===== src/rtl/mem_word_ctrl.sv =====
// Word-to-byte memory controller: one 32-bit load/store becomes four byte accesses, little-endian.
// Latency: aligned response 5 cycles after accept, misaligned error 1 cycle; holds RESP until rsp_ready.
module mem_word_ctrl #(
    parameter int NBYTES = 4,
    parameter int ADDR_W = 6
) (
    input  logic              clk,
    input  logic              rst_n,
    input  logic              req_valid,
    output logic              req_ready,
    input  logic              req_we,
    input  logic [ADDR_W-1:0] req_addr,
    input  logic [31:0]       req_wdata,
    output logic              rsp_valid,
    input  logic              rsp_ready,
    output logic [31:0]       rsp_rdata,
    output logic              rsp_err,
    output logic              memwr,
    output logic              memrd,
    output logic [ADDR_W-1:0] address,
    output logic [7:0]        wrdata,
    input  logic [7:0]        rddata
);

    typedef enum logic [1:0] {IDLE, XFER, RESP} state_t;

    localparam logic [1:0] LAST = 2'(NBYTES - 1);

    state_t            state, state_nxt;
    logic [1:0]        cnt;
    logic              we_q;
    logic              err_q;
    logic [ADDR_W-3:0] base_q;
    logic [31:0]       wdata_q;
    logic [31:0]       rdata_q;
    logic              accept;
    logic              misaligned;

    assign accept     = (state == IDLE) && req_valid;
    assign misaligned = (req_addr[1:0] != 2'b00);

    always_ff @(posedge clk or negedge rst_n) begin
        if (!rst_n) begin
            state <= IDLE;
        end else begin
            state <= state_nxt;
        end
    end

    always_comb begin
        state_nxt = state;
        req_ready = 1'b0;
        rsp_valid = 1'b0;
        rsp_rdata = 32'h0;
        rsp_err   = 1'b0;
        memwr     = 1'b0;
        memrd     = 1'b0;
        address   = '0;
        wrdata    = 8'h00;
        case (state)
            IDLE: begin
                req_ready = 1'b1;
                if (req_valid) begin
                    state_nxt = misaligned ? RESP : XFER;
                end
            end
            XFER: begin
                // base is word-aligned, so the byte offset simply fills the low bits
                address = {base_q, cnt};
                memwr   = we_q;
                memrd   = !we_q;
                if (we_q) begin
                    wrdata = wdata_q[{cnt, 3'b000} +: 8];
                end
                if (cnt == LAST) begin
                    state_nxt = RESP;
                end
            end
            RESP: begin
                rsp_valid = 1'b1;
                rsp_rdata = rdata_q;
                rsp_err   = err_q;
                if (rsp_ready) begin
                    state_nxt = IDLE;
                end
            end
            default: state_nxt = IDLE;
        endcase
    end

    always_ff @(posedge clk or negedge rst_n) begin
        if (!rst_n) begin
            cnt     <= 2'd0;
            we_q    <= 1'b0;
            err_q   <= 1'b0;
            base_q  <= '0;
            wdata_q <= 32'h0;
            rdata_q <= 32'h0;
        end else if (accept) begin
            cnt     <= 2'd0;
            we_q    <= req_we;
            err_q   <= misaligned;
            base_q  <= req_addr[ADDR_W-1:2];
            wdata_q <= req_wdata;
            rdata_q <= 32'h0;
        end else if (state == XFER) begin
            cnt <= cnt + 2'd1;
            if (!we_q) begin
                rdata_q[{cnt, 3'b000} +: 8] <= rddata;
            end
        end
    end

endmodule

===== config.mk =====
export PLATFORM = asap7
export DESIGN_NAME = mem_word_ctrl
export DESIGN_NICKNAME = d
export VERILOG_FILES = /design/src/rtl/mem_word_ctrl.sv
export SDC_FILE = /design/constraint.sdc
export NUM_CORES = 1
export LEC_CHECK = 0
export BUFFER_PORTS_ARGS = -buffer_cell BUFx3_ASAP7_75t_R
export CORE_ASPECT_RATIO = 1.2
export CORE_MARGIN = 2.5
export CORE_UTILIZATION = 57
export CORNER = BC
export CTS_BUF_LIST = BUFx2_ASAP7_75t_R
export CTS_CLUSTER_DIAMETER = 50
export DETAILED_ROUTE_END_ITERATION = 7
export PLACE_DENSITY = 0.84
export SYNTH_ARGS = -nofsm -noshare
export SYNTH_HDL_FRONTEND = slang
export SYNTH_SLANG_ARGS = --single-unit

===== constraint.sdc =====
# times in ps, capacitances in fF
create_clock -name clk -period 202 [get_ports clk]
set_input_delay 10.1 -clock clk [delete_from_list [all_inputs] [get_ports clk]]
set_output_delay 10.1 -clock clk [all_outputs]
set_load 1 [all_outputs]

[Yosys cells after proc, flatten, opt, wreduce, memory -nomap -nowiden]
Cells that the tools add are included.
W data, S select, Z words.
Operators by class
  $add $sub $neg: 2
  eq/ne operators: 7
  shift-type cells: 3
  multiplexer cells: 20
  reduce and logical (&&, ||, !) cells: 7
Operators with widths (number)
  $mux W32: 4
  $bwmux W32: 1
  $shift A8 B7 Y32 const A: 1
  $shiftx A32 B6 Y8: 1
  $shiftx A8 B7 Y32: 1
  $mux W8: 2
  $mux W2: 6
  $neg A5 Y7: 1
  $mux W6: 1
  $ne A2 B2 Y1 const B: 3
  $pmux W2 S3: 1
  $mux W1: 5
  $eq A2 B2 Y1 const B: 2
  $reduce_bool A2 Y1: 2
  $reduce_and A3 Y1: 1
  $add A2 B1 Y2 const B: 1
  $eq A2 B1 Y1 const B: 1
  $logic_not A2 Y1: 1
  $ne A2 B1 Y1 const B: 1
  $reduce_and A2 Y1: 1
  $logic_and A1 B1 Y1: 1
  $logic_not A1 Y1: 1
Storage, ports and cells
  bits in registers: 74
  bits of input ports: 51
  output and inout port bits: 51
  logic and storage cells: 46

[Logic depth before layout (Yosys ltp)]
Gate-level depths: netlist of run 1.
  word-level depth: 6
  gate-level depth with buffers: 6
  gate-level depth less buffers: 4

[Least setup slack after synthesis of run 1]
No wires, ideal clock.
  path kind: register to register
  start point: register state[0]
  end point: register state[1]
  library setup time: 14.8 ps
  data arrival time: 140.8 ps
  required time: 187.2 ps
  slack: 46.4 ps
  stages on the path, launching flop included: 7
  path buffers: 3
  period minus slack after synthesis: 155.6 ps
  path through: DFFASRHQNx1 > BUFx6f > AND3x2 > BUFx6f > BUFx6f > OA21x2 > AO221x2
Between the ends
  longest elaborated chain between the ends: 3
  elaborated cells between the ends (all ways): 8
  those cells by class: 5 x eq/ne; 1 x mux; 2 x reduce/logical
RTL lines
  from (decl): RTL line 29  | state_t state, state_nxt;
  from (signal assigned): RTL line 46  | state <= state_nxt;
  $eq A2 B1 Y1, or another cell as far along: RTL line 60  | case (state)
  $ne A2 B2 Y1 (no source line)
  $reduce_and A3 Y1 (no source line)
Parallel ways exist; a longest one is shown, timed or not.
A chain may end at the register's enable or synchronous reset.

[Worst setup path in the final report of run 1]
  start point: register cnt[1]
  end point: output port wrdata[5]
Between the ends
  longest elaborated chain between the ends: 3
RTL lines
  from (decl): RTL line 30  | logic [1:0] cnt;
  from (signal assigned): RTL line 107  | cnt <= cnt + 2'd1;
  $shiftx A32 B6 Y8: RTL line 73  | wrdata = wdata_q[{cnt, 3'b000} +: 8];
  $mux W8: RTL line 72  | if (we_q) begin
  $mux W8: RTL line 60
  to (decl): RTL line 21  | output logic [7:0] wrdata,
Every way passes these cells.

==> results_dict.tcl, run 1 <==
set metrics [dict create \
    cp_max_fo 6 \
    numCtsBuffers 9 \
    first_pass_iters 4 \
    synth.distinct_cells 25 \
    pre_cts_ws_ps 23.6 \
    grt_use_total_pct 9.07 \
    yosysMostFrequentCell "NOR2x1" \
    hp-class "in -> async" \
    switchingPower_mw 1.18 \
    port_buffers 101 \
    synth_commonest_cells "90 x NOR2x1, 74 x DFFASRHQNx1, 69 x AO21x1" \
    crit_path_start_kind "flip-flop" \
    cp.arrival_ps 197 \
    status "complete, but fails checks" \
    gp_congestion 0.581 \
    worstSkewPairLatency_ps 50 \
    utilization_pct 86.0 \
    area_growth_pct 45.9 \
    cts_tree "built" \
    mappedNetlistArea_um2 58.1 \
    layout-drive-gt1-share_pct 47.4 \
    setup_ws_ps -5.08 \
    synth_area_leaders "DFFASRHQNx1 48%, NOR2x1 14%, AO21x1 10%" \
    wl_per_cell_um 2.33 \
    vias_per_cell 6.77 \
    coreArea_um2 98.6 \
    cts.root.buffer_cell "BUFx2" \
    p_int_mw 1.65 \
    synthArstFlopShare_pct 100 \
    route.detailed.drc 0 \
    crit_type "reg -> out" \
    power_density_nw_per_um2 33400 \
    grt_pass1_vias 4878 \
    hpwl_um 1070 \
    max_freq_mhz 4830 \
    power_frac_seq_pct 33.2 \
    clk_pin_slew_ps 27 \
    wl_um 1880 \
    ctsLongestPathBuffers 2 \
    pwr-share-clk_pct 9.8 \
    initial_core_util_pct 58.9 \
    overflow 0 \
    dieArea_um2 228 \
    die_y_um 16.1 \
    finalMaxSlewViolations 0 \
    ys_ff_latch 74 \
    yosys_warnings 1 \
    rows 40 \
    cp_data_required_time_ps 192 \
    worst_pin_slew_ps 147 \
    ios 102 \
    antenna_cells 0 \
    dp_cells 645 \
    fin_crit_ps 207 \
    clock_sinks 74 \
    peakVddDrop_uv 10600 \
    rsz0062_at_grt "true" \
    netlist_instances 407 \
    synth_top_area_share_pct 48.3 \
    fillers 380 \
    yosysTopAreaCell "DFFASRHQNx1" \
    min_period_over_period_pct 103 \
    nNetsFinal 775 \
    ys.flop_type "DFFASRHQNx1" \
    htree_num_levels 3 \
    p_leak_nw 45.5 \
    clock_skew_ps 5.09 \
    synth.yosys.seq_area_share_pct 48.3 \
    final_cells 808 \
    hold_slack_ps 4.16 \
    drtIter0Drc 155 \
    hold_viol 0 \
    die_width_um 14.2 \
    relSlewSlack_pct 53.9 \
    cap_violations 0 \
    violations "setup timing" \
    setup_viol 8 \
    finalSetupTns_ps -26.7 \
    vias 5467 \
    worstSetupEndpointType "output pin" \
    p_sw_share_pct 41.6 \
    share_comb_of_total_power_pct 57.0 \
    avgSynthCellArea_um2 0.143 \
    grt_pass1_wl_um 2630 \
    grt_max_degree 44 \
    ant_nets 0 \
]
==> what timing repair did <==
item,CTS,global route
setup buffers,7,4
hold endpoints to repair,117,8
endpoints found under the setup margin,35,69
cloned,4,3
resized for setup,18,25
hold buffers,124,7
pin swaps,1,1
==> cell usage in the layout, fill, tap and decap left out, types with 16 or more instances in the layout <==
master       instances
DFFASRHQNx1         74
NOR2x1              89
AO21x1              69
NAND2x1             17
BUFx3              115
TIEHIx1             74
AND2x2              19
OA211x2             17
BUFx2              142
INVx1               21
AND4x1              16
==> metrics by stage <==
stage / area (um2) / power [mW]
after CTS: 82.7 / 2.64
after global routing: 84.8 / 2.89
after detailed placement: 70.9 / 2.15
after global placement: 70.9 / 2.13
final: 84.8 / 2.83
after floorplan: 61.3 / 1.98
==> routing by layer <==
layer	wire (um)	track usage [%]	share of wire [%]
M2	506	17.2	27
M3	966	19.2	51
M4	314	4.24	17
M5	93	3.45	4.9
M6	0	0	0
M7	0	0	0
==> sequential cells by signal (all words and copies together) (netlist names) <==
signal and count:
wdata_q 32, we_q 1, cnt 2, rdata_q 32
state 2, base_q 4, err_q 1
==> area by class of cell <==
cell class                      instances  area [um2]  share of cell area [%]
Clock buffer                           11       0.802                   0.946
Clock inverter                          4       0.262                   0.310
Inverter                               26        1.22                    1.44
Multi-Input combinational cell        274        26.0                    30.7
Sequential cell                        74        28.1                    33.1
Tap cell                               80        2.33                    2.75
Tie cell                               74        3.24                    3.82
Timing Repair Buffer                  265        22.9                    27.0
==> kinds of logic (layout without fill, tap and decap cells) <==
| kind of cell | Yosys count | after routing | share of synthesized area, % |
|---|---|---|---|
| AOI/OAI and AO/OA | 101 | 101 | 16.9 |
| DFF | 74 | 74 | 48.3 |
| and+or+nand+nor | 173 | 173 | 27.0 |
| buffers and inverters | 58 | 306 | 7.71 |
| other | 1 | 74 | 0.0753 |
==> worst max-delay path: stages, from the launching register on <==
cell and delay (ps):
DFFASRHQNx1 45, BUFx6f 18, BUFx4f 17, NAND2x1 7
OA211x2 27, OA21x2 18, BUFx3 13
==> power groups by stage <==
stage                     sequential, mW  combinational (mW)  clock, mW
after floorplan                    0.921                1.06          0
after global placement             0.937                1.19          0
after detailed placement           0.940                1.21          0
after CTS                          0.920                1.46      0.266
after global routing               0.947                1.65      0.288
final                              0.940                1.61      0.276
==> final timing paths <==
kind,startpoint,endpoint,slack (ps),depth (start not counted)
max,cnt[1],wrdata[5],-5,6
min,rst_n,err_q,4,5
max reg2reg,state[1],wdata_q[15],7,7
min reg2reg,wdata_q[30],wdata_q[30],48,2
max in group asynchronous,rst_n,rdata_q[6],137,5
min in group clk,req_wdata[7],wdata_q[7],5,5
(Power assumes the default switching activity.)
==> run 2: changes to the inputs <==
--- a/config.mk
+++ b/config.mk
@@ -6,7 +6,7 @@
 export NUM_CORES = 1
 export LEC_CHECK = 0
 export BUFFER_PORTS_ARGS = -buffer_cell BUFx3_ASAP7_75t_R
-export CORE_ASPECT_RATIO = 1.2
+export CORE_ASPECT_RATIO = 0.9
 export CORE_MARGIN = 2.5
 export CORE_UTILIZATION = 57
 export CORNER = BC
==> results_dict.tcl, run 2 (synthesis results as in run 1) <==
set metrics [dict create \
    dp_cells 629 \
    reg.largest.list "rdata_q: 32 flops, wdata_q: 32 flops, base_q: 4 flops" \
    wl_um 1800 \
    gp_congestion 0.528 \
    ant_nets 0 \
    die_y_um 14.6 \
    antenna_cells 0 \
    vias 5425 \
    rsz0062_at_grt "true" \
    hold_viol 0 \
    p_leak_nw 45.5 \
    nNetsFinal 770 \
    setup_viol 10 \
    rows 34 \
    pre_cts_ws_ps 20.2 \
    status "complete, but fails checks" \
    numCtsBuffers 9 \
    cap_violations 0 \
    cp_data_required_time_ps 192 \
    setup_ws_ps -5.70 \
    clk_pin_slew_ps 30 \
    utilization_pct 87.0 \
    layout_common_cells "141 x BUFx2, 114 x BUFx3, 82 x NOR2x1, 74 x DFFASRHQNx1, 74 x TIEHIx1" \
    power.total_mw 2.85 \
    cts_tree "built" \
    initial_core_util_pct 59.8 \
    min_period_over_period_pct 103 \
    clock_sinks 74 \
    hold_slack_ps 5.68 \
    cp.arrival_ps 198 \
    final_cells 792 \
    route.detailed.drc 0 \
    fin_crit_ps 208 \
    ctsLongestPathBuffers 2 \
    grt_pass1_wl_um 2680 \
    drtIter0Drc 118 \
    rr_startpoint "state[1]" \
    coreArea_um2 97.2 \
    wl_per_cell_um 2.27 \
    first_pass_iters 6 \
    grt_pass1_vias 5023 \
    crit_type "reg -> out" \
    cp-startpoint "cnt[1]" \
    finalMaxSlewViolations 0 \
    hpwl_um 1040 \
    peakVddDrop_uv 16400 \
    htree_num_levels 3 \
    power_density_nw_per_um2 33700 \
    layout-drive-gt1-share_pct 47.8 \
    port_buffers 101 \
    final_common_cell "BUFx2" \
    finalSetupTns_ps -35.2 \
    violations "setup timing" \
    worstSkewPairLatency_ps 48 \
    die_width_um 15.6 \
    grt_use_total_pct 9.08 \
    crit_path_start_kind "flip-flop" \
    cp_max_fo 7 \
    dieArea_um2 228 \
    clock_skew_ps 3.98 \
    ios 102 \
    relSlewSlack_pct 56.5 \
    max_freq_mhz 4810 \
    place_area_um2 70.1 \
    area_growth_pct 45.5 \
    cts.root.buffer_cell "BUFx2" \
    overflow 0 \
    finish.instance_area_um2 84.5 \
    vias_per_cell 6.85 \
    worstSetupEndpointType "output pin" \
    worst_pin_slew_ps 139 \
    hp-class "in -> async" \
    grt_max_degree 41 \
]
run 2: layer usage:
layer / GRT usage, % / vias to the layer above / wire (um)
M2: 17.4 / 2824 / 500
M7: 0 / - / 0
M5: 2.97 / 2 / 82
M6: 0 / 0 / 0
M3: 19.3 / 607 / 922
M1: - / 1915 / -
M4: 4.53 / 77 / 295
run 2: worst paths after layout:
path,end,slack (ps),cells past startpoint
max,wrdata[3],-6,6
min,wdata_q[10],6,5
max reg2reg,wdata_q[29],6,5
min reg2reg,wdata_q[20],50,2
max in group asynchronous,wdata_q[21],141,5
min in group clk,wdata_q[13],6,5
run 2: final cells by class:
cell class	count	area, um2
fillers	312	12.7
repair buffers	260	22.5
clock buffers	12	0.875
tie cells	74	3.24
inverters	26	1.20
multi-input cells	274	26.3
clock inverters	4	0.335
flip-flops and latches	74	28.1
well taps	68	1.98
run 2: timing repair:
action                                 4_1_cts  5_1_grt
endpoints found under the hold margin      110        9
pin swaps                                    0        3
gates cloned                                 2        5
resized for setup                            8       39
setup buffers                                4        5
setup endpoints to repair                   32       47
hold buffers                               123        8
run 2: worst max-delay path, cell delays in order (launching register included):
cell         delay, ps
DFFASRHQNx1         46
BUFx6f              19
BUFx12f             15
NAND2x1              7
OA211x2             27
OA21x2              19
BUFx3               13
run 2: power breakdown:
part	total (mW)	internal (mW)	switching (mW)	leakage (nW)
Sequential	0.937	0.766	0.171	8.03
Combinational	1.61	0.795	0.818	36.7
Clock	0.298	0.0913	0.206	0.766
==> run 3: changes to the inputs <==
==> config.mk (replaced) <==
export PLATFORM = asap7
export DESIGN_NAME = mem_word_ctrl
export DESIGN_NICKNAME = d
export VERILOG_FILES = /design/src/rtl/mem_word_ctrl.sv
export SDC_FILE = /design/constraint.sdc
export NUM_CORES = 1
export LEC_CHECK = 0
export CORE_ASPECT_RATIO = 0.9
export CORE_MARGIN = 2.5
export CORE_UTILIZATION = 60
export CORNER = BC
export CTS_BUF_LIST = BUFx2_ASAP7_75t_R
export CTS_CLUSTER_DIAMETER = 50
export DETAILED_ROUTE_END_ITERATION = 7
export DONT_BUFFER_PORTS = 1
export PLACE_DENSITY = 0.78
export SYNTH_ARGS = -nofsm -noshare
export SYNTH_HDL_FRONTEND = slang
export SYNTH_SLANG_ARGS = --single-unit
==> results_dict.tcl, run 3 (synthesis results as in run 1) <==
set metrics [dict create \
    status "complete, but fails checks" \
    violations "hold timing, slew limit" \
    worstSetupEndpointType "flip-flop" \
    cp_max_fo 17 \
    htree_num_levels 3 \
    setup_ws_ps 2.31 \
    regArea_um2 28.1 \
    cts_tree "built" \
    multi_input_area_um2 25.6 \
    worst_pin_slew_ps 321 \
    reg.largest.list "rdata_q: 32 flops, wdata_q: 32 flops, base_q: 4 flops" \
    grt_pass1_wl_um 2170 \
    finalSetupTns_ps 0 \
    overflow 0 \
    hold_viol 12 \
    final_common_cell "BUFx2" \
    dieArea_um2 220 \
    peakVddDrop_uv 12000 \
    antenna_cells 0 \
    route.detailed.drc 0 \
    hp-class "in -> async" \
    max_freq_mhz 5010 \
    grt_pass1_vias 4119 \
    vias 4928 \
    cts.root.buffer_cell "BUFx2" \
    clock_sinks 74 \
    p_leak_nw 36.9 \
    crit_path_start_kind "flip-flop" \
    port_buffers 0 \
    wl_um 1600 \
    finalMaxSlewViolations 7 \
    layout_common_cells "196 x BUFx2, 90 x NOR2x1, 74 x DFFASRHQNx1, 74 x TIEHIx1, 69 x AO21x1" \
    utilization_pct 83.7 \
    ios 102 \
    fillers 337 \
    area_growth_pct 32.4 \
    fin_crit_ps 200 \
    setup_viol 0 \
    clock_skew_ps 3.60 \
    layout-drive-gt1-share_pct 41.7 \
    power_density_nw_per_um2 33500 \
    cp_data_required_time_ps 236 \
    worstSkewPairLatency_ps 46 \
    rows 33 \
    grt_max_degree 75 \
    cp.arrival_ps 234 \
    numCtsBuffers 9 \
    wl_per_cell_um 2.17 \
    initial_core_util_pct 63.2 \
    vias_per_cell 6.69 \
    grt_use_total_pct 7.68 \
    ant_nets 0 \
    min_period_over_period_pct 98.9 \
    nNetsFinal 717 \
    first_pass_iters 4 \
    hpwl_um 986 \
    cap_violations 0 \
    coreArea_um2 91.9 \
    ctsLongestPathBuffers 2 \
    pre_cts_ws_ps 24.8 \
    die_y_um 14.3 \
    gp_congestion 0.547 \
    die_width_um 15.4 \
    crit_type "reg -> reg" \
    drtIter0Drc 157 \
    clk_pin_slew_ps 30 \
    hold_slack_ps -16.1 \
    relSlewSlack_pct -0.267 \
    power.total_mw 2.58 \
]
==> run 3: changes by cell type in the layout (fill, tap and decap cells not counted), sizes merged <==
cell / delta
INV: +2
BUF: -55
==> run 3: stage by stage <==
stage               cells  instance area, um2
finish                737                76.9
global route          737                76.9
CTS                   657                70.7
detailed placement    529                61.3
global placement      529                61.3
floorplan             480                61.3
==> run 3: path summary, 6_finish.rpt <==
| kind | from | end | slack, ps | cells past startpoint |
|---|---|---|---|---|
| worst max-delay path | state[1] | rdata_q[14] | 2 | 5 |
| worst max register to register | state[1] | rdata_q[14] | 2 | 5 |
| worst min-delay path | rst_n | wdata_q[1] | -16 | 1 |
| max in group asynchronous | rst_n | we_q | 122 | 1 |
| worst min register to register | err_q | err_q | 44 | 1 |
| min in group clk | rddata[4] | rdata_q[28] | 2 | 4 |
==> run 3: final cells by class <==
class,count,share of cell area (%)
Clock buffer,10,0.948
Tie cell,74,4.21
Timing Repair Buffer,207,20.5
Sequential cell,74,36.5
Multi-Input combinational cell,274,33.3
Inverter,26,1.52
Tap cell,66,2.50
Clock inverter,6,0.550
==> run 3: worst max-delay path, cell delays in order (launching register included) <==
cell,delay [ps]
DFFASRHQNx1,51
BUFx3,20
AND3x1,41
NAND2x1,41
AO21x1,18
BUFx2,13
==> run 3: where the power goes <==
group          internal [mW]  switching [mW]  total (mW)
clock network         0.0805           0.202       0.283
registers              0.767           0.163       0.931
logic                  0.641           0.725        1.37
==> run 3: routing by layer <==
metal,GRT usage (%),share of wire [%],up-vias,wire (um)
M1,-,-,1809,-
M2,14.9,28,2584,443
M3,15.9,52,462,838
M4,4.36,15,71,244
M5,2.29,4.7,2,75
M6,0,0,0,0
M7,0,0,-,0
==> run 3: timing repair <==
action / in CTS / in global routing
setup buffers: 2 / 2
hold endpoints to repair: 148 / 48
hold buffers: 110 / 76
gates resized for setup: 2 / 7
endpoints found under the setup margin: 27 / 28
gates cloned: 0 / 2
